--- config.mk ---
export PLATFORM = asap7
export DESIGN_NAME = result_serializer
export DESIGN_NICKNAME = d
export VERILOG_FILES = /design/src/rtl/result_serializer_pkg.sv /design/src/rtl/result_fifo.sv /design/src/rtl/result_serializer.sv
export SDC_FILE = /design/constraint.sdc
export NUM_CORES = 1
export LEC_CHECK = 0
export ABC_CLOCK_PERIOD_IN_PS = 290
export BUFFER_PORTS_ARGS = -buffer_cell BUFx2_ASAP7_75t_R
export CAP_MARGIN = 20
export CELL_PAD_IN_SITES_DETAIL_PLACEMENT = 1
export CELL_PAD_IN_SITES_GLOBAL_PLACEMENT = 1
export CORE_ASPECT_RATIO = 1.25
export CORE_MARGIN = 2.5
export CORE_UTILIZATION = 52
export CORNER = BC
export DETAILED_ROUTE_END_ITERATION = 7
export HOLD_SLACK_MARGIN = 8.0
export PLACE_DENSITY_LB_ADDON = 0.3
export SLEW_MARGIN = 30
export SYNTH_ARGS = -nofsm -noshare
export SYNTH_HDL_FRONTEND = slang
export SYNTH_SLANG_ARGS = --single-unit
--- constraint.sdc ---
# times in ps, capacitances in fF
create_clock -name clk -period 290 [get_ports clk]
set_input_delay 14.5 -clock clk [delete_from_list [all_inputs] [get_ports clk]]
set_output_delay 14.5 -clock clk [all_outputs]
set_load 10 [all_outputs]
--- src/rtl/result_serializer_pkg.sv ---
// Shared types and constants for the result serializer slice.
package result_serializer_pkg;

   localparam int DEF_INT_WIDTH     = 8;
   localparam int DEF_FRAC_WIDTH    = 8;
   localparam int DEF_SYSTOLIC_SIZE = 4;
   localparam int DEF_BUF_ENTRIES   = 2;

   localparam int DATA_W = DEF_INT_WIDTH + DEF_FRAC_WIDTH;
   localparam int IDX_W  = $clog2(DEF_SYSTOLIC_SIZE * DEF_SYSTOLIC_SIZE);

   typedef enum logic [1:0] {
      IDLE = 2'd0,
      HI   = 2'd1,
      LO   = 2'd2
   } ser_state_t;

   // One serialized element as it appears on send_msg.
   typedef struct packed {
      logic              last;
      logic [IDX_W-1:0]  idx;
      logic [DATA_W-1:0] data;
   } ser_msg_t;

   // Advance the in-tile element index, wrapping after the final element.
   function automatic logic [IDX_W-1:0] next_idx(input logic [IDX_W-1:0] idx,
                                                 input logic [IDX_W-1:0] last_idx);
      logic [IDX_W-1:0] nxt;
      if (idx == last_idx) begin
         nxt = {IDX_W{1'b0}};
      end else begin
         nxt = idx + {{(IDX_W-1){1'b0}}, 1'b1};
      end
      return nxt;
   endfunction

endpackage

--- src/rtl/result_fifo.sv ---
// Circular pair buffer with registered storage, registered handshake flags
// and no bypass: data pushed this cycle is visible on the output next cycle.
module result_fifo #(
   parameter int WIDTH = 32,
   parameter int DEPTH = 2
) (
   input  logic             clk,
   input  logic             reset,
   input  logic             in_val,
   output logic             in_rdy,
   input  logic [WIDTH-1:0] in_msg,
   output logic             out_val,
   input  logic             out_rdy,
   output logic [WIDTH-1:0] out_msg,
   output logic             empty_next
);

   localparam int PTR_W = (DEPTH > 1) ? $clog2(DEPTH) : 1;
   localparam int CNT_W = $clog2(DEPTH + 1);
   localparam logic [PTR_W-1:0] LAST_PTR = PTR_W'(DEPTH - 1);
   localparam logic [CNT_W-1:0] FULL_CNT = CNT_W'(DEPTH);

   logic [WIDTH-1:0] mem_r [DEPTH];
   logic [PTR_W-1:0] wr_ptr_r, rd_ptr_r, wr_ptr_next_s, rd_ptr_next_s;
   logic [CNT_W-1:0] count_r, count_next_s;
   logic             in_rdy_r, out_val_r, push_s, pop_s;

   // Handshake decode and next pointer / occupancy computation.
   always_comb begin
      push_s        = in_val && in_rdy_r;
      pop_s         = out_rdy && out_val_r;
      wr_ptr_next_s = wr_ptr_r;
      rd_ptr_next_s = rd_ptr_r;
      count_next_s  = count_r;
      if (push_s) begin
         wr_ptr_next_s = (wr_ptr_r == LAST_PTR) ? {PTR_W{1'b0}} : wr_ptr_r + {{(PTR_W-1){1'b0}}, 1'b1};
      end else begin
         wr_ptr_next_s = wr_ptr_r;
      end
      if (pop_s) begin
         rd_ptr_next_s = (rd_ptr_r == LAST_PTR) ? {PTR_W{1'b0}} : rd_ptr_r + {{(PTR_W-1){1'b0}}, 1'b1};
      end else begin
         rd_ptr_next_s = rd_ptr_r;
      end
      case ({push_s, pop_s})
         2'b10:   count_next_s = count_r + {{(CNT_W-1){1'b0}}, 1'b1};
         2'b01:   count_next_s = count_r - {{(CNT_W-1){1'b0}}, 1'b1};
         default: count_next_s = count_r;
      endcase
      empty_next = (count_next_s == {CNT_W{1'b0}});
   end

   // Pointer, occupancy and registered flag state.
   always_ff @(posedge clk or negedge reset) begin
      if (!reset) begin
         wr_ptr_r  <= {PTR_W{1'b0}};
         rd_ptr_r  <= {PTR_W{1'b0}};
         count_r   <= {CNT_W{1'b0}};
         in_rdy_r  <= 1'b0;
         out_val_r <= 1'b0;
      end else begin
         wr_ptr_r  <= wr_ptr_next_s;
         rd_ptr_r  <= rd_ptr_next_s;
         count_r   <= count_next_s;
         in_rdy_r  <= (count_next_s != FULL_CNT);
         out_val_r <= (count_next_s != {CNT_W{1'b0}});
      end
   end

   // Storage write; contents are don't-care until the slot is marked valid.
   always_ff @(posedge clk) begin
      if (push_s) begin
         mem_r[wr_ptr_r] <= in_msg;
      end
   end

   assign in_rdy  = in_rdy_r;
   assign out_val = out_val_r;
   assign out_msg = mem_r[rd_ptr_r];

endmodule

--- src/rtl/result_serializer.sv ---
// Splits buffered result pairs into single tagged elements (upper half first),
// numbering them within the output tile and flagging the tile's last element.
// Widths of the message struct come from the package, so parameter overrides
// must be mirrored there.
module result_serializer
   import result_serializer_pkg::*;
#(
   parameter int INT_WIDTH     = DEF_INT_WIDTH,
   parameter int FRAC_WIDTH    = DEF_FRAC_WIDTH,
   parameter int SYSTOLIC_SIZE = DEF_SYSTOLIC_SIZE,
   parameter int BUF_ENTRIES   = DEF_BUF_ENTRIES
) (
   input  logic                                                   clk,
   input  logic                                                   reset,
   input  logic                                                   recv_val,
   output logic                                                   recv_rdy,
   input  logic [2*(INT_WIDTH+FRAC_WIDTH)-1:0]                    recv_msg,
   output logic                                                   send_val,
   input  logic                                                   send_rdy,
   output logic [INT_WIDTH+FRAC_WIDTH+$clog2(SYSTOLIC_SIZE*SYSTOLIC_SIZE):0] send_msg,
   output logic                                                   busy
);

   localparam int W = INT_WIDTH + FRAC_WIDTH;
   localparam logic [IDX_W-1:0] LAST_IDX = IDX_W'(SYSTOLIC_SIZE * SYSTOLIC_SIZE - 1);

   ser_state_t       state_r, state_next_s;
   logic [2*W-1:0]   hold_r, hold_next_s;
   logic [IDX_W-1:0] idx_r, idx_next_s;
   logic             send_val_r, busy_r;
   ser_msg_t         msg_r, msg_next_s;

   logic             fifo_val_s, fifo_empty_next_s, pop_s;
   logic [2*W-1:0]   fifo_msg_s;

   result_fifo #(
      .WIDTH (2 * W),
      .DEPTH (BUF_ENTRIES)
   ) u_fifo (
      .clk        (clk),
      .reset      (reset),
      .in_val     (recv_val),
      .in_rdy     (recv_rdy),
      .in_msg     (recv_msg),
      .out_val    (fifo_val_s),
      .out_rdy    (pop_s),
      .out_msg    (fifo_msg_s),
      .empty_next (fifo_empty_next_s)
   );

   // Serializer next state, hold-register load, index advance and next output message.
   always_comb begin
      state_next_s = state_r;
      hold_next_s  = hold_r;
      idx_next_s   = idx_r;
      pop_s        = 1'b0;
      msg_next_s   = '0;
      case (state_r)
         IDLE: begin
            if (fifo_val_s) begin
               pop_s        = 1'b1;
               hold_next_s  = fifo_msg_s;
               state_next_s = HI;
            end else begin
               state_next_s = IDLE;
            end
         end
         HI: begin
            if (send_rdy) begin
               idx_next_s   = next_idx(idx_r, LAST_IDX);
               state_next_s = LO;
            end else begin
               state_next_s = HI;
            end
         end
         LO: begin
            if (send_rdy) begin
               idx_next_s = next_idx(idx_r, LAST_IDX);
               if (fifo_val_s) begin
                  pop_s        = 1'b1;
                  hold_next_s  = fifo_msg_s;
                  state_next_s = HI;
               end else begin
                  state_next_s = IDLE;
               end
            end else begin
               state_next_s = LO;
            end
         end
         default: begin
            state_next_s = IDLE;
         end
      endcase
      case (state_next_s)
         HI: begin
            msg_next_s.data = hold_next_s[2*W-1:W];
            msg_next_s.idx  = idx_next_s;
            msg_next_s.last = (idx_next_s == LAST_IDX);
         end
         LO: begin
            msg_next_s.data = hold_next_s[W-1:0];
            msg_next_s.idx  = idx_next_s;
            msg_next_s.last = (idx_next_s == LAST_IDX);
         end
         default: begin
            msg_next_s = '0;
         end
      endcase
   end

   // Serializer state and registered output stage.
   always_ff @(posedge clk or negedge reset) begin
      if (!reset) begin
         state_r    <= IDLE;
         hold_r     <= {(2*W){1'b0}};
         idx_r      <= {IDX_W{1'b0}};
         send_val_r <= 1'b0;
         msg_r      <= '0;
         busy_r     <= 1'b0;
      end else begin
         state_r    <= state_next_s;
         hold_r     <= hold_next_s;
         idx_r      <= idx_next_s;
         send_val_r <= (state_next_s != IDLE);
         msg_r      <= msg_next_s;
         busy_r     <= (!fifo_empty_next_s) || (state_next_s != IDLE);
      end
   end

   assign send_val = send_val_r;
   assign send_msg = msg_r;
   assign busy     = busy_r;

endmodule

--- asap7_excerpts/config.mk ---
# From asap7/config.mk (excerpt)
# The design's config.mk overrides what is set with ?=.
export DONT_USE_CELLS          = *x1p*_ASAP7* *xp*_ASAP7*
export DONT_USE_CELLS          += SDF* ICG*
export IO_PLACER_H             ?= M4
export IO_PLACER_V             ?= M5
export MIN_ROUTING_LAYER       ?= M2
export MIN_CLK_ROUTING_LAYER   ?= M4
export MAX_ROUTING_LAYER       ?= M7
--- asap7_excerpts/tech.lef ---
# From asap7/lef/asap7_tech_1x_201209.lef (excerpt)
LAYER M1
  TYPE ROUTING ;
  DIRECTION VERTICAL ;
  PITCH 0.036 ;
  WIDTH 0.018 ;
END M1
LAYER M2
  TYPE ROUTING ;
  DIRECTION HORIZONTAL ;
  WIDTH 0.018 ;
  PITCH 0.045 0.036 ;
END M2
LAYER M3
  TYPE ROUTING ;
  DIRECTION VERTICAL ;
  PITCH 0.036 ;
  WIDTH 0.018 ;
END M3
LAYER M4
  TYPE ROUTING ;
  DIRECTION HORIZONTAL ;
  PITCH 0.048 ;
  WIDTH 0.024 ;
END M4
LAYER M5
  TYPE ROUTING ;
  DIRECTION VERTICAL ;
  PITCH 0.048 ;
  WIDTH 0.024 ;
END M5
LAYER M6
  TYPE ROUTING ;
  DIRECTION HORIZONTAL ;
  PITCH 0.064 ;
  WIDTH 0.032 ;
END M6
LAYER M7
  TYPE ROUTING ;
  DIRECTION VERTICAL ;
  PITCH 0.064 ;
  WIDTH 0.032 ;
  TYPE ROUTING ;
  DIRECTION VERTICAL ;
END M7
# From asap7/lef/asap7sc7p5t_28_R_1x_220121a.lef (excerpt)
SITE asap7sc7p5t
  CLASS CORE ;
  SIZE 0.054 BY 0.270 ;
END asap7sc7p5t
--- asap7_excerpts/setRC.tcl ---
# From asap7/setRC.tcl (excerpt)
# kohm/um and fF/um, for estimates until the routed wires are extracted.
set_layer_rc -layer M2 -resistance 4.62311E-02 -capacitance 1.84542E-01
set_layer_rc -layer M3 -resistance 3.63251E-02 -capacitance 1.53955E-01
set_layer_rc -layer M4 -resistance 2.03083E-02 -capacitance 1.89434E-01
set_layer_rc -layer M5 -resistance 1.93005E-02 -capacitance 1.71593E-01
set_layer_rc -layer M6 -resistance 1.18619E-02 -capacitance 1.76146E-01
set_layer_rc -layer M7 -resistance 1.25311E-02 -capacitance 1.47030E-01
set_wire_rc -signal -resistance 3.23151E-02 -capacitance 1.73323E-01
set_wire_rc -clock -resistance 5.13971E-02 -capacitance 1.44549E-01
--- asap7_excerpts/cells.lib ---
/* Excerpt of the cell library that the flow read, with its values unchanged. Cells: for some kinds
   of gate, the type with the most total area after synthesis of the first run. It also covers part
   of the worst setup path after layout of the first run. Delay tables are given for some arcs of
   that path, cut to the rows and columns near its slews and loads. Where several tables fit an
   arc's edges, the slowest sets its delay; tables that set no delay on this path are left out. The
   other tables are samples, cut to their first index points. All files have the units and
   conditions of the first. Other cells, attributes and tables are omitted. */
/* asap7/lib/NLDM/asap7sc7p5t_AO_RVT_FF_nldm_211120.lib.gz */
library (asap7sc7p5t_AO_RVT_FF_nldm_211120) {
  delay_model : table_lookup;
  capacitive_load_unit (1,ff);
  leakage_power_unit : "1pW";
  time_unit : "1ps";
  voltage_unit : "1V";
  nom_temperature : 0;
  nom_voltage : 0.77;
  operating_conditions (PVT_0P77V_0C) {
    process : 1;
    temperature : 0;
    voltage : 0.77;
  }
  lu_table_template (delay_template_7x7_x1) {
    variable_1 : input_net_transition;
    variable_2 : total_output_net_capacitance;
  }
  cell (AO21x1_ASAP7_75t_R) {
    area : 0.08748;
    leakage_power () {
      value : 82.0151;
    }
    pin (Y) {
      direction : output;
      function : "(A1 * A2) + (B)";
    }
    pin (A1) {
      direction : input;
      capacitance : 0.620008;
    }
    pin (A2) {
      direction : input;
      capacitance : 0.634173;
    }
    pin (B) {
      direction : input;
      capacitance : 0.634463;
    }
  }
  cell (AOI22x1_ASAP7_75t_R) {
    area : 0.1458;
    pin (Y) {
      direction : output;
      function : "(!A1 * !B1) + (!A1 * !B2) + (!A2 * !B1) + (!A2 * !B2)";
      timing () {
        related_pin : "A2";
        timing_sense : negative_unate;
        timing_type : combinational;
        when : "(A1 * !B1 * B2)";
        cell_rise (delay_template_7x7_x1) {
          index_1 ("20, 40");
          index_2 ("23.04, 46.08");
          values ( \
            "69.8301, 128.122", \
            "76.4916, 134.293" \
          );
        }
      }
    }
    pin (A1) {
      direction : input;
      capacitance : 1.19891;
    }
    pin (A2) {
      direction : input;
      capacitance : 1.33496;
    }
    pin (B1) {
      direction : input;
      capacitance : 1.10319;
    }
    pin (B2) {
      direction : input;
      capacitance : 1.24856;
    }
  }
}
/* asap7/lib/NLDM/asap7sc7p5t_INVBUF_RVT_FF_nldm_220122.lib.gz */
library (asap7sc7p5t_INVBUF_RVT_FF_nldm_211120) {
  lu_table_template (delay_template_7x7_x1) {
    variable_1 : input_net_transition;
    variable_2 : total_output_net_capacitance;
  }
  cell (BUFx3_ASAP7_75t_R) {
    area : 0.08748;
    pin (Y) {
      direction : output;
      function : "A";
      timing () {
        related_pin : "A";
        timing_sense : positive_unate;
        timing_type : combinational;
        cell_fall (delay_template_7x7_x1) {
          index_1 ("20, 40, 80, 160");
          index_2 ("11.52, 23.04");
          values ( \
            "26.0084, 35.091", \
            "30.9357, 40.0614", \
            "37.8172, 47.0131", \
            "47.4446, 56.6964" \
          );
        }
      }
    }
    pin (A) {
      direction : input;
      capacitance : 0.693513;
    }
  }
  cell (INVx1_ASAP7_75t_R) {
    area : 0.04374;
    leakage_power () {
      value : 32.6162;
    }
    pin (Y) {
      direction : output;
      function : "!A";
    }
    pin (A) {
      direction : input;
      capacitance : 0.683716;
    }
  }
}
/* asap7/lib/NLDM/asap7sc7p5t_OA_RVT_FF_nldm_211120.lib.gz */
library (asap7sc7p5t_OA_RVT_FF_nldm_211120) {
  lu_table_template (delay_template_7x7_x1) {
    variable_1 : input_net_transition;
    variable_2 : total_output_net_capacitance;
  }
  cell (OAI21x1_ASAP7_75t_R) {
    area : 0.11664;
    leakage_power () {
      value : 91.5746;
    }
    pin (Y) {
      direction : output;
      function : "(!A1 * !A2) + (!B)";
    }
    pin (A1) {
      direction : input;
      capacitance : 1.23921;
    }
    pin (A2) {
      direction : input;
      capacitance : 1.07892;
    }
    pin (B) {
      direction : input;
      capacitance : 1.37889;
    }
  }
  cell (OAI22x1_ASAP7_75t_R) {
    area : 0.1458;
    pin (Y) {
      direction : output;
      function : "(!A1 * !A2) + (!B1 * !B2)";
      timing () {
        related_pin : "A2";
        timing_sense : negative_unate;
        timing_type : combinational;
        when : "(!A1 * B1 * !B2)";
        cell_fall (delay_template_7x7_x1) {
          index_1 ("80, 160, 320");
          index_2 ("1.44, 2.88");
          values ( \
            "19.3218, 25.2681", \
            "23.8672, 31.6889", \
            "28.8255, 38.9396" \
          );
        }
      }
    }
    pin (A1) {
      direction : input;
      capacitance : 1.19764;
    }
    pin (A2) {
      direction : input;
      capacitance : 1.33519;
    }
    pin (B1) {
      direction : input;
      capacitance : 1.10439;
    }
    pin (B2) {
      direction : input;
      capacitance : 1.24926;
    }
  }
}
/* asap7/lib/NLDM/asap7sc7p5t_SIMPLE_RVT_FF_nldm_211120.lib.gz */
library (asap7sc7p5t_SIMPLE_RVT_FF_nldm_250407) {
  lu_table_template (delay_template_7x7) {
    variable_1 : input_net_transition;
    variable_2 : total_output_net_capacitance;
  }
  power_lut_template (power_template_7x7) {
    variable_1 : input_transition_time;
    variable_2 : total_output_net_capacitance;
  }
  cell (NAND2x1_ASAP7_75t_R) {
    area : 0.08748;
    cell_leakage_power : 73.0228;
    leakage_power () {
      value : 73.0228;
    }
    pin (Y) {
      direction : output;
      function : "(!A) + (!B)";
      internal_power () {
        related_pin : "B";
        rise_power (power_template_7x7) {
          index_1 ("5, 10");
          index_2 ("0.72, 1.44, 2.88");
          values ( \
            "0.258992, 0.283162, 0.305277", \
            "0.236216, 0.257186, 0.281577" \
          );
        }
      }
    }
    pin (A) {
      direction : input;
      capacitance : 1.07898;
    }
    pin (B) {
      direction : input;
      capacitance : 1.08055;
    }
  }
  cell (NOR2x2_ASAP7_75t_R) {
    area : 0.1458;
    pin (Y) {
      direction : output;
      function : "(!A * !B)";
      timing () {
        related_pin : "B";
        timing_sense : negative_unate;
        timing_type : combinational;
        cell_fall (delay_template_7x7) {
          index_1 ("20, 40, 80");
          index_2 ("5.76, 11.52, 23.04");
          values ( \
            "15.7468, 22.679, 36.2024", \
            "20.1329, 28.7236, 42.6161", \
            "26.023, 37.358, 54.6758" \
          );
        }
      }
    }
    pin (A) {
      direction : input;
      capacitance : 2.10831;
    }
    pin (B) {
      direction : input;
      capacitance : 2.22658;
    }
  }
}
/* asap7/lib/NLDM/asap7sc7p5t_SEQ_RVT_FF_nldm_220123.lib */
library (asap7sc7p5t_SEQ_RVT_FF_nldm_220123) {
  lu_table_template (delay_template_7x7) {
    variable_1 : input_net_transition;
    variable_2 : total_output_net_capacitance;
  }
  power_lut_template (passive_power_template_7x1) {
    variable_1 : input_transition_time;
  }
  cell (DFFASRHQNx1_ASAP7_75t_R) {
    area : 0.37908;
    leakage_power () {
      value : 190.671;
    }
    pin (QN) {
      direction : output;
      function : "IQN";
      timing () {
        related_pin : "CLK";
        timing_sense : non_unate;
        timing_type : rising_edge;
        cell_rise (delay_template_7x7) {
          index_1 ("10, 20");
          index_2 ("5.76, 11.52");
          values ( \
            "57.5094, 74.0094", \
            "60.2201, 76.7139" \
          );
        }
      }
    }
    pin (CLK) {
      direction : input;
      capacitance : 0.503152;
      internal_power () {
        when : "(!D * !RESETN * !SETN * !QN)";
        rise_power (passive_power_template_7x1) {
          index_1 ("5, 10");
          values ( \
            "0.3345, 0.32966" \
          );
        }
      }
    }
    pin (D) {
      direction : input;
      capacitance : 0.623429;
    }
    pin (RESETN) {
      direction : input;
      capacitance : 0.802909;
    }
    pin (SETN) {
      direction : input;
      capacitance : 1.16446;
    }
    ff (IQN,IQNN) {
      clear : "!SETN";
      clocked_on : "CLK";
      next_state : "!D";
      preset : "!RESETN";
    }
  }
}
## After elaboration in Yosys (flattened, before gate mapping)

Memories as Yosys holds them, arrays and structs flattened.
Index checks and enable logic that the tools add are counted.

| word-level totals | value |
|---|---|
| bits in registers | 67 |
| RAM bits | 64 |
| input port bits | 36 |
| output and inout port bits | 24 |
| logic and storage cells | 56 |
| memories | 1 |

| operators by class | value |
|---|---|
| add/subtract/negate cells | 5 |
| eq/ne operators | 9 |
| multiplexer cells | 19 |
| reductions and logical operators | 9 |

Memory list:

| memory | depth | bits a word | read ports | clocked after memory_dff | wr ports | line | text |
|---|---|---|---|---|---|---|---|
| u_fifo.mem_r | 2 | 32 | 1 | 0 | 1 | result_fifo.sv:23 | `logic [WIDTH-1:0] mem_r [DEPTH];` |

Operator list:

| operator | number |
|---|---|
| $mux 32 | 2 |
| $pmux 32 s2 | 1 |
| $pmux 21 s2 | 1 |
| $mux 4 | 3 |
| $eq 4x4->1 const B | 2 |
| $mux 1 | 7 |
| $eq 2x1->1 const B | 3 |
| $eq 2x2->1 const B | 3 |
| $pmux 2 s3 | 1 |
| $add 4x1->4 const B | 1 |
| $logic_not 2->1 | 2 |
| $mux 2 | 2 |
| $pmux 2 s2 | 1 |
| $reduce_bool 2->1 | 2 |
| $add 1x1->1 const B | 2 |
| $add 2x1->2 const B | 1 |
| $logic_and 1x1->1 | 2 |
| $ne 2x2->1 const B | 1 |
| $pmux 1 s2 | 1 |
| $reduce_or 2->1 | 1 |
| $sub 2x1->2 const B | 1 |
| $logic_not 1->1 | 1 |
| $logic_or 1x1->1 | 1 |

## Logic depth before layout (Yosys ltp)

Gate-level depths: netlist of the first run.

| logic depth | value |
|---|---|
| depth in word-level cells | 9 |
| gate-level depth with buffers | 8 |
| gate-level depth less buffers | 4 |

## Hierarchy

Synthesis of the first run repeated with hierarchy kept, for this count alone.

| unflattened totals | value |
|---|---|
| cells, all modules | 573 |
| area, all modules | 84.972 sq um |

Modules (own cells, without submodules):

| module | times used | cells each | area each (sq um) | sequential area each (sq um) |
|---|---|---|---|---|
| result_fifo | 1 | 351 | 46.510 | 20.937 |
| result_serializer | 1 | 222 | 38.462 | 23.124 |

## Least setup slack after synthesis of the first run

No wires, ideal clock.

| timing | value |
|---|---|
| path kind | flip-flop to flip-flop |
| from | register u_fifo.in_rdy_r, in the netlist u_fifo.in_rdy |
| to | memory u_fifo.mem_r[0][31] |
| arrival time | 170.9 ps |
| data required time | 274.9 ps |
| slack | 104.0 ps |
| cell stages (with the launch flop) | 6 |
| buffers on the path | 2 |
| clock period less this slack | 186.0 ps |
| path through | DFFASRHQNx1 -> INVx1 -> AND3x1 -> BUFx2 -> BUFx3 -> OA21x2 |

| between the ends | value |
|---|---|
| word-level cells in the longest chain between the ends | 3 |

RTL lines:

| element | line | text |
|---|---|---|
| start: declaration | result_fifo.sv:26 | `logic in_rdy_r, out_val_r, push_s, pop_s;` |
| start signal: assignment | result_fifo.sv:65 | `in_rdy_r <= (count_next_s != FULL_CNT);` |
| $logic_and 1x1->1 | result_fifo.sv:30 | `push_s = in_val && in_rdy_r;` |
| $mux 1 | result_fifo.sv:72 | `if (push_s) begin` |
| $mux 1 (implied by the code) | result_fifo.sv:73 | `mem_r[wr_ptr_r] <= in_msg;` |
| end: declaration | result_fifo.sv:23 |  |

No other way between the ends.

## The excerpt's cells in the synthesized netlist of the first run

Instances and area:

| cell type | number | area of all instances (sq um) |
|---|---|---|
| DFFASRHQNx1 | 67 | 25.398 |
| NAND2x1 | 82 | 7.173 |
| AO21x1 | 52 | 4.549 |
| OAI21x1 | 32 | 3.732 |
| INVx1 | 84 | 3.674 |
| OAI22x1 | 16 | 2.333 |
| BUFx3 | 10 | 0.875 |
| AOI22x1 | 1 | 0.146 |
| NOR2x2 | 1 | 0.146 |
| other types (24) | 213 | 36.144 |
| all cells | 558 | 84.170 |

## Slew, load and delay along the final worst setup path of the first run

Extracted parasitics: loads include the wires, and delays are computed at the effective capacitance, not at the whole load.

| start of the path | value |
|---|---|
| path kind | flip-flop to flip-flop |
| clock arrival at the launching flip-flop | 61.3 ps |

Arcs:

| cell type | arc | transitions | input wire delay (ps) | input transition (ps) | fanout | load capacitance (fF) | arc delay (ps) | output arrival (ps) |
|---|---|---|---|---|---|---|---|---|
| DFFASRHQNx1 | CLK->QN | rise->rise | 0.0 | 11.2 | 4 | 5.94 | 57.8 | 119.1 |
| NOR2x2 | B->Y | rise->fall | 1.4 | 46.4 | 9 | 10.79 | 27.9 | 148.3 |
| BUFx3 | A->Y | fall->fall | 1.4 | 40.1 | 12 | 15.01 | 32.9 | 182.7 |
| AOI22x1 | A2->Y | fall->rise | 1.2 | 30.6 | 17 | 25.33 | 77.0 | 260.9 |
| OAI22x1 | A2->Y | rise->fall | 1.7 | 162.2 | 1 | 1.85 | 26.1 | 288.7 |

| end of the path | value |
|---|---|
| arrival time | 289.1 ps |
| data required time | 339.8 ps |
| slack | 50.7 ps |

==> results.toml, run 1 <==
[detailed_routing]
m3WireLength_um = 1510
avgViaCountPerCell = 6.77
firstDrtPassIters = 4
dr_wl_m4_um = 242
drt-total-wl_um = 2660
ant_nets = 0
drt-initial-drc-count = 243
vias = 6727
avgRoutedWirePerCell_um = 2.68
wl_m2_um = 789
drcViolationCount = 0

[timing]
slew_violations = 0
hold_viol = 0
finalSetupTns_ps = 0
clock.fmax_mhz = 4180
tightest_slew_ps = 163
period_share = 0.825
finalSetupViolCount = 0
slew_headroom = 0.491
worst_slack_ps = 50.7
rsz0062_at_grt = "no"
min_period_ps = 239
clock_skew_ps = 5.26

[floorplan]
core-area_um2 = 156
die_area_um2 = 315
num_rows = 51
die_h_um = 19.2
initial_core_util = 0.539
ioPinCount = 60
fp.dieW_um = 16.4

[placement]
pre_cts_ws_ps = 67.6
post-dp-hpwl_um = 1180
placement.io_buffers = 59
place_congestion = 0.553

[power_and_ir_drop]
pwr_density_cell_nw_per_um2 = 38200
irDropWorstVdd_v = 0.00859
p_leak_nw = 59.6

[logic_synthesis]
yosysWarnings = 1
ys_seq_area_frac = 0.523
async_flop_share = 0.511
syn_avg_cell_area_um2 = 0.151
synthTopCellsByArea = "DFFASRHQNx1 30%, DFFHQNx1 22%, NAND2x1 8.5%, AO21x1 5.4%, OAI21x1 4.4%"
synth_comb_area_leader = "compound AO/OA/AOI/OAI gates"
synth_top_area_cell = "DFFASRHQNx1"
synthFlopType = "DFFASRHQNx1"
yosys-top-cells-count = "84 x INVx1, 82 x NAND2x1, 67 x DFFASRHQNx1, 64 x DFFHQNx1, 52 x AO21x1"
synth.most_common_cell = "INVx1"
synth_area_um2 = 84.2
synthAdderAreaFrac = 0
synth_cell_type_count = 33
synthSimpleGateAreaFrac = 0.131
synth_compound_area_frac = 0.242
synth_xor_area_frac = 0.0154
ys_seq_elements = 131
synth_cells = 558
synth_top_area_frac = 0.302

[critical_path]
crit_path_end_kind = "register"
crit_required_ps = 340
path_max_fanout = 17
arrival_ps = 289
crit_type = "register to register"
startpoint_type = "register"

[final_layout]
drive_above_1_share = 0.458
num-nets-final = 914
antennaDiodeCount = 0
area_growth_pct = 33.1

[clock_tree]
cts_buffer_depth = 2
cts_setup_buffers = 0
h-tree-depth = 4
cts_made_buffers = 17
clockRootBuffer = "BUFx4"
clk_pin_slew_worst_paths_ps = 11
clkSinkCount = 131
cts_tree = "done"
clkLatencyLatePin_ps = 64
cts-resized-gates = 0

[global_route]
grt_pass1_wl_um = 3350
grt-ovfl-total = 0
grt_pass1_vias = 6137
grt_start_max_net_pins = 68
track_usage = 0.0852

[flow_run]
drv_cap = 0

[min_path]
hold_path.class = "input port to register"

[outcome]
status = "finished, final reports clean"
-- flip-flops by register name, indices dropped and copies added (netlist names) --
| name | flops |
|---|---|
| idx_r | 4 |
| u_fifo.rd_ptr_r | 1 |
| u_fifo.mem_r | 64 |
| state_r | 2 |
| u_fifo.count_r | 2 |
| u_fifo.in_rdy | 1 |
| hold_r | 32 |
| send_val | 1 |
| u_fifo.wr_ptr_r | 1 |
| send_msg | 21 |
| busy | 1 |
| u_fifo.out_val | 1 |
-- cell type report --
type | instances | area [um2]
clock inverter | 5 | 0.335
sequential | 131 | 44.1
tie | 67 | 2.93
multi-input combinational | 303 | 32.7
timing repair buffer | 273 | 20.8
inverter | 85 | 3.73
fill | 1246 | 44.1
tap | 102 | 2.97
clock buffer | 27 | 4.48
-- metal layers --
layer / vias up / GRT usage / share of wire
M1: 2384 / - / -
M2: 3717 / 0.155 / 0.30
M3: 533 / 0.203 / 0.57
M4: 89 / 0.0283 / 0.091
M5: 2 / 0.0213 / 0.045
M6: 2 / 0 / 0
M7: - / 0 / 0
-- worst max-delay path: stages (launching register included) --
cell	delay (ps)
DFFASRHQNx1	58
NOR2x2	28
BUFx3	33
AOI22x1	77
OAI22x1	26
-- final timing paths --
path,startpoint,to,slack [ps],depth (start not counted)
worst min-delay path,recv_val,u_fifo.count_r[1]$_DFF_PN0_,15,5
worst max-delay path,state_r[1]$_DFF_PN0_,send_msg[2]$_DFF_PN0_,51,4
worst min register to register,u_fifo.mem_r[0][24]$_DFFE_PP_,u_fifo.mem_r[0][24]$_DFFE_PP_,34,1
worst max register to register,state_r[1]$_DFF_PN0_,send_msg[2]$_DFF_PN0_,51,4
min in group asynchronous,reset,hold_r[28]$_DFF_PN0_,16,6
max in group asynchronous,reset,hold_r[16]$_DFF_PN0_,219,7
-- power breakdown --
part	switching [mW]	internal (mW)	total [mW]
sequential	0.273	1.28	1.55
clock	0.295	0.415	0.710
combinational	1.12	0.905	2.02
-- cells in the final DEF (no fill, tap or decap), drive strengths merged, types with 17 or more instances in the layout --
| master | count |
|---|---|
| AO21 | 52 |
| DFFASRHQN | 67 |
| DFFHQN | 64 |
| NAND2 | 82 |
| INV | 90 |
| BUF | 300 |
| AND2 | 23 |
| OA211 | 17 |
| TIEHI | 67 |
| OA21 | 33 |
| OAI21 | 32 |
-- what timing repair did --
action,in CTS,in global routing
endpoints found under the hold margin,145,92
hold buffers,160,39
setup endpoints to repair,0,0
-- logic make-up after synthesis --
logic type                count (synthesis)
buffers and inverters                   123
and+or+nand+nor                         124
other                                     1
DFF                                     131
xor gates and xnor gates                  8
AOI/OAI and AO/OA                       171
-- stage by stage --
step	hold WS [ps]	total power, mW	utilization	instances	instance area [um2]
after floorplan	-2.40	3.08	-	624	87.1
after global placement	31.9	3.24	0.589	760	92.0
after detailed placement	32.4	3.27	0.589	760	92.0
after CTS	-30.6	4.10	0.695	952	109
after global routing	12.3	4.36	0.717	993	112
final	15.4	4.28	0.717	993	112
Power figures use the tool's default switching activity.
==> inputs of run 2 (changes only) <==
--- a/config.mk
+++ b/config.mk
@@ -5,14 +5,15 @@
 export SDC_FILE = /design/constraint.sdc
 export NUM_CORES = 1
 export LEC_CHECK = 0
-export ABC_CLOCK_PERIOD_IN_PS = 290
+export ABC_AREA = 1
+export ABC_CLOCK_PERIOD_IN_PS = 200
 export BUFFER_PORTS_ARGS = -buffer_cell BUFx2_ASAP7_75t_R
 export CAP_MARGIN = 20
 export CELL_PAD_IN_SITES_DETAIL_PLACEMENT = 1
 export CELL_PAD_IN_SITES_GLOBAL_PLACEMENT = 1
 export CORE_ASPECT_RATIO = 1.25
 export CORE_MARGIN = 2.5
-export CORE_UTILIZATION = 52
+export CORE_UTILIZATION = 43
 export CORNER = BC
 export DETAILED_ROUTE_END_ITERATION = 7
 export HOLD_SLACK_MARGIN = 8.0
==> constraint.sdc (replaced) <==
# times in ps, capacitances in fF
create_clock -name clk -period 200 [get_ports clk]
set_input_delay 10 -clock clk [delete_from_list [all_inputs] [get_ports clk]]
set_output_delay 10 -clock clk [all_outputs]
set_load 10 [all_outputs]
==> results.toml, run 2 <==
[timing]
rsz0062_at_grt = "yes"
slew_violations = 0
finalSetupViolCount = 0
period_share = 0.981
hold_viol = 0
clock_skew_ps = 4.96
slew_headroom = 0.629
tightest_slew_ps = 119
clock.fmax_mhz = 5100
worst_slack_ps = 3.81
min_period_ps = 196

[logic_synthesis]
synthFlopType = "DFFASRHQNx1"
synth_area_um2 = 83.4
synth_top_area_cell = "DFFASRHQNx1"
ys_seq_area_frac = 0.529
yosysWarnings = 1
synth_cells = 594
synth_cell_type_count = 25
synthTopCellsByArea = "DFFASRHQNx1 30%, DFFHQNx1 22%, NAND2x1 9.9%, AO21x1 7.8%, NOR2x1 7.8%"
syn_avg_cell_area_um2 = 0.140
yosys-top-cells-count = "94 x NAND2x1, 74 x AO21x1, 74 x NOR2x1, 72 x INVx1, 67 x DFFASRHQNx1"
async_flop_share = 0.511
ys_seq_elements = 131
synth.most_common_cell = "NAND2x1"
synth_top_area_frac = 0.305

[clock_tree]
clk_pin_slew_worst_paths_ps = 11
h-tree-depth = 4
cts_made_buffers = 17
cts_buffer_depth = 2
clkSinkCount = 131
clockRootBuffer = "BUFx4"
clkLatencyLatePin_ps = 63
cts_tree = "done"

[critical_path]
timing.rr.end = "send_msg[15]$_DFF_PN0_"
crit_path_end_kind = "register"
r2r_start = "u_fifo.rd_ptr_r$_DFFE_PN0P_"
regToRegSetupSlack_ps = 4
crit_start = "u_fifo.rd_ptr_r$_DFFE_PN0P_"
arrival_ps = 242
cpPeakStageDelay_ps = 48
rr_worst_depth = 6
startpoint_type = "register"
crit_slowest_cell = "DFFASRHQNx1"
crit_type = "register to register"
crit_required_ps = 246
path_cells = "BUFx24, NAND2x2, OA21x2, AO21x1, NAND2x1, NAND2x1"
path_max_fanout = 65
path_common_cell = "NAND2x1"
cp-endpoint = "send_msg[15]$_DFF_PN0_"

[detailed_routing]
drt-initial-drc-count = 84
vias = 6023
drcViolationCount = 0
firstDrtPassIters = 4
avgRoutedWirePerCell_um = 1.93
drt-total-wl_um = 1970
avgViaCountPerCell = 5.90
ant_nets = 0

[final_layout]
most-common-layout-cells = "234 x BUFx2, 93 x NAND2x1, 74 x NOR2x1, 74 x AO21x1, 71 x INVx1"
utilization = 0.597
num-nets-final = 932
antennaDiodeCount = 0
layout_commonest_cell = "BUFx2"
final-instance-count-excl-fill = 1021
drive_above_1_share = 0.391
area_growth_pct = 34.0
largest_reg_flops = 64
top_register = "u_fifo.mem_r"
design_area_um2 = 112

[floorplan]
core-area_um2 = 187
die_area_um2 = 359
num_rows = 56
ioPinCount = 60
fp.dieW_um = 17.5
die_h_um = 20.6
initial_core_util = 0.446

[global_route]
grt_start_max_net_pins = 66
track_usage = 0.0678
grt_pass1_wl_um = 3140
grt-ovfl-total = 0
grt_pass1_vias = 6120

[placement]
place_inst = 814
placement.io_buffers = 59
dpl_cell_area_um2 = 92.9
post-dp-hpwl_um = 1240
place_congestion = 0.545
pre_cts_ws_ps = 15.1

[power_and_ir_drop]
p_leak_nw = 59.3
power.total_mw = 6.16
irDropWorstVdd_v = 0.0149
pwr_density_cell_nw_per_um2 = 55100

[min_path]
hp-start = "recv_msg[7]"
hold_path.class = "input port to register"

[flow_run]
drv_cap = 0

[outcome]
status = "finished, final reports clean"
==> run 2: cell types whose count changed after synthesis, sizes merged, moves of 15 or more <==
cell / before / now
AO21: 52 / 94
AND3: 5 / 32
OAI21: 32 / 4
OA211: 17 / 0
NOR2: 1 / 77
OAI22: 16 / 1
AND2: 23 / 3
OA31: 16 / 0
==> run 2: where the power goes <==
part           switching, mW  leakage [nW]  total [mW]  internal, mW
Clock                  0.435          5.65        1.21         0.779
Sequential             0.269          17.3        2.05          1.78
Combinational           1.61          36.4        2.90          1.29
==> run 2: stage by stage <==
step	TNS, ps	hold WS (ps)
6_report	0	11.7
5_1_grt	-2.92	9.92
4_1_cts	0	0.682
3_5_place_dp	0	26.9
3_3_place_gp	0	25.9
2_1_floorplan	0	-6.90
==> run 2: timing repair <==
action                                  CTS  global route
endpoints found under the setup margin    0             2
setup buffers                             0             1
hold buffers                            171             3
endpoints found under the hold margin   162             6
resized for setup                         0             1
==> run 2: logic make-up after synthesis <==
kind of cell	count (synthesis)	share of synthesized area
other	1	0.000525
AO/OA/AOI/OAI	137	0.157
AND/OR/NAND/NOR	211	0.225
XOR/XNOR	6	0.0115
buffers and inverters	108	0.0771
flip-flops	131	0.529
==> run 2: final cells by class <==
cell class              instances  area (um2)
flip-flops and latches        131        44.1
clock buffers                  24        5.34
clock inverters                 8       0.671
tie cells                      67        2.93
fillers                      1407        75.3
repair buffers                252        19.3
multi-input cells             354        32.9
well taps                     112        3.27
inverters                      73        3.22
==> run 2: worst min-delay path by stage <==
stage                                               end  slack, ps  cells past startpoint
final                      u_fifo.mem_r[0][7]$_DFFE_PP_         12                      6
after floorplan                          busy$_DFF_PN0_         -7                      0
after detailed placement  u_fifo.mem_r[1][31]$_DFFE_PP_         27                      3
after global placement    u_fifo.mem_r[1][31]$_DFFE_PP_         26                      3
after global routing       u_fifo.mem_r[0][7]$_DFFE_PP_         10                      6
after CTS                        send_msg[18]$_DFF_PN0_        0.7                      6
==> run 2: routing by layer <==
layer,wire length (um),GRT usage,part of all wire,vias to the layer above
M6,0,0,0,0
M2,683,0.133,0.35,3348
M1,-,-,-,2393
M5,58,0.0192,0.029,0
M4,133,0.0198,0.068,56
M7,0,0,0,-
M3,1090,0.154,0.56,226
==> run 2: critical path: cells and delay by family (launching register included) <==
kind,cells,cell delay [ps]
compound gates,2,37
buf+inv,1,27
flops,1,48
simple gates,3,36
==> inputs of run 3 (changes only) <==
--- a/config.mk
+++ b/config.mk
@@ -6,14 +6,14 @@
 export NUM_CORES = 1
 export LEC_CHECK = 0
 export ABC_AREA = 1
-export ABC_CLOCK_PERIOD_IN_PS = 200
+export ABC_CLOCK_PERIOD_IN_PS = 190
 export BUFFER_PORTS_ARGS = -buffer_cell BUFx2_ASAP7_75t_R
 export CAP_MARGIN = 20
 export CELL_PAD_IN_SITES_DETAIL_PLACEMENT = 1
 export CELL_PAD_IN_SITES_GLOBAL_PLACEMENT = 1
 export CORE_ASPECT_RATIO = 1.25
 export CORE_MARGIN = 2.5
-export CORE_UTILIZATION = 43
+export CORE_UTILIZATION = 48
 export CORNER = BC
 export DETAILED_ROUTE_END_ITERATION = 7
 export HOLD_SLACK_MARGIN = 8.0
==> constraint.sdc (replaced) <==
# times in ps, capacitances in fF
create_clock -name clk -period 190 [get_ports clk]
set_input_delay 9.5 -clock clk [delete_from_list [all_inputs] [get_ports clk]]
set_output_delay 9.5 -clock clk [all_outputs]
set_load 10 [all_outputs]
==> results.toml, run 3 (synthesis gave the netlist of run 2 again) <==
[outcome]
status = "finished, final reports clean"

[flow_run]
drv_cap = 0

[clock_tree]
clockRootBuffer = "BUFx4"
cts_made_buffers = 17
clkLatencyLatePin_ps = 63
h-tree-depth = 4
clk_pin_slew_worst_paths_ps = 13
clkSinkCount = 131
cts_buffer_depth = 2
cts_tree = "done"

[detailed_routing]
avgRoutedWirePerCell_um = 2.33
firstDrtPassIters = 4
vias = 6418
avgViaCountPerCell = 6.31
drt-initial-drc-count = 157
drt-total-wl_um = 2370
drcViolationCount = 0
ant_nets = 0

[placement]
placement.io_buffers = 59
place_inst = 817
place_congestion = 0.537
post-dp-hpwl_um = 1240

[power_and_ir_drop]
p_clk_frac = 0.200
swShare = 0.381
p_sw_mw = 2.54
irDropWorstVdd_v = 0.0163
p_int_mw = 4.13
p_comb_frac = 0.473
pwr_density_cell_nw_per_um2 = 59600
p_leak_nw = 59.8
p_seq_frac = 0.326

[timing]
slew_headroom = 0.757
hold_viol = 0
rsz0062_at_grt = "no"
period_share = 0.977
slew_violations = 0
finalSetupTns_ps = 0
clock.fmax_mhz = 5390
clock_skew_ps = 5.71
finalSetupViolCount = 0
min_period_ps = 186
tightest_slew_ps = 77.6

[final_layout]
layout_commonest_cell = "BUFx2"
drive_above_1_share = 0.391
final-instance-count-excl-fill = 1017
most-common-layout-cells = "223 x BUFx2, 94 x NAND2x1, 74 x NOR2x1, 74 x AO21x1, 71 x INVx1"
area_growth_pct = 34.4
num-nets-final = 934
fillers = 1304
top_register = "u_fifo.mem_r"
antennaDiodeCount = 0
largest_reg_flops = 64

[critical_path]
rr_worst_depth = 7
startpoint_type = "register"
arrival_ps = 232
critPathBufInv = 1
path_max_fanout = 24
cp_top_family = "simple AND/OR/NAND/NOR gates"
crit_path_end_kind = "register"
crit_required_ps = 236
regToRegSetupSlack_ps = 4
path_cells = "NOR2x2, NOR2x2, BUFx6f, NOR2x1, AO21x2, NAND2x1, NAND2x1"
crit_slowest_cell = "DFFASRHQNx1"
crit_type = "register to register"
path_depth = 7
cpPeakStageDelay_ps = 53

[floorplan]
fp.dieW_um = 16.8
die_h_um = 19.7
die_area_um2 = 331
core-area_um2 = 168
num_rows = 53
initial_core_util = 0.497
ioPinCount = 60

[global_route]
grt_pass1_vias = 6438
grt-ovfl-total = 0
grt_pass1_wl_um = 3590
grt_start_max_net_pins = 32
track_usage = 0.0865

[min_path]
min_delay_path_depth = 6
hold_path.class = "input port to register"
==> run 3: changes by cell type in the layout (fill, tap and decap cells not counted), sizes merged <==
cell,before,now
INV,81,76
BUF,276,283
==> run 3: final timing paths <==
| kind | from | end |
|---|---|---|
| setup / recovery | state_r[1]$_DFF_PN0_ | send_msg[11]$_DFF_PN0_ |
| hold / removal | recv_msg[13] | u_fifo.mem_r[1][13]$_DFFE_PP_ |
| setup reg to reg | state_r[1]$_DFF_PN0_ | send_msg[11]$_DFF_PN0_ |
| hold reg to reg | u_fifo.mem_r[1][31]$_DFFE_PP_ | u_fifo.mem_r[1][31]$_DFFE_PP_ |
| max in group asynchronous | reset | send_msg[11]$_DFF_PN0_ |
| min in group asynchronous | reset | hold_r[20]$_DFF_PN0_ |
==> run 3: layer usage <==
layer	up-vias	GRT usage	routed length, um
M7	-	0	0
M6	0	0	0
M5	0	0.0231	72
M4	65	0.0260	184
M3	333	0.211	1380
M2	3623	0.153	731
M1	2397	-	-
==> run 3: power groups by stage <==
stage          sequential, mW  combinational (mW)  clock (mW)
4_1_cts                  2.16                3.03        1.32
2_1_floorplan            2.15                2.45           0
6_report                 2.18                3.16        1.34
5_1_grt                  2.20                3.26        1.37
3_5_place_dp             2.19                2.83           0
3_3_place_gp             2.18                2.78           0
==> run 3: per-stage QoR <==
| step | power, mW | setup slack [ps] | utilization | cell area [um2] | hold WS (ps) |
|---|---|---|---|---|---|
| after detailed placement | 5.01 | 11.3 | 0.557 | 93.4 | 20.7 |
| after floorplan | 4.60 | 1.69 | - | 86.3 | -7.40 |
| after global placement | 4.96 | 13.9 | 0.557 | 93.4 | 20.5 |
| after CTS | 6.51 | 5.21 | 0.665 | 112 | 8.35 |
| final | 6.68 | 4.32 | 0.668 | 112 | 10.3 |
| after global routing | 6.83 | 1.02 | 0.668 | 112 | 9.44 |
==> run 3: worst min-delay path: stages <==
cell and delay, ps:
BUFx2 10, BUFx2 12, BUFx2 12, BUFx2 13, OA21x2 16, BUFx2 12
==> run 3: timing repair <==
item                                    CTS  global route
setup buffers                             0             5
endpoints found under the setup margin    0            17
hold buffers                            163             1
gates resized for setup                   0             1
endpoints found under the hold margin   161             1
==> run 3: area by class of cell <==
cell class	instances	area, um2	area share
tie	67	2.93	0.0262
clock inverter	3	0.219	0.00195
inverter	73	3.22	0.0288
sequential	131	44.1	0.393
timing repair buffer	254	19.7	0.175
multi-input combinational	354	32.8	0.293
clock buffer	29	6.04	0.0539
tap	106	3.09	0.0276
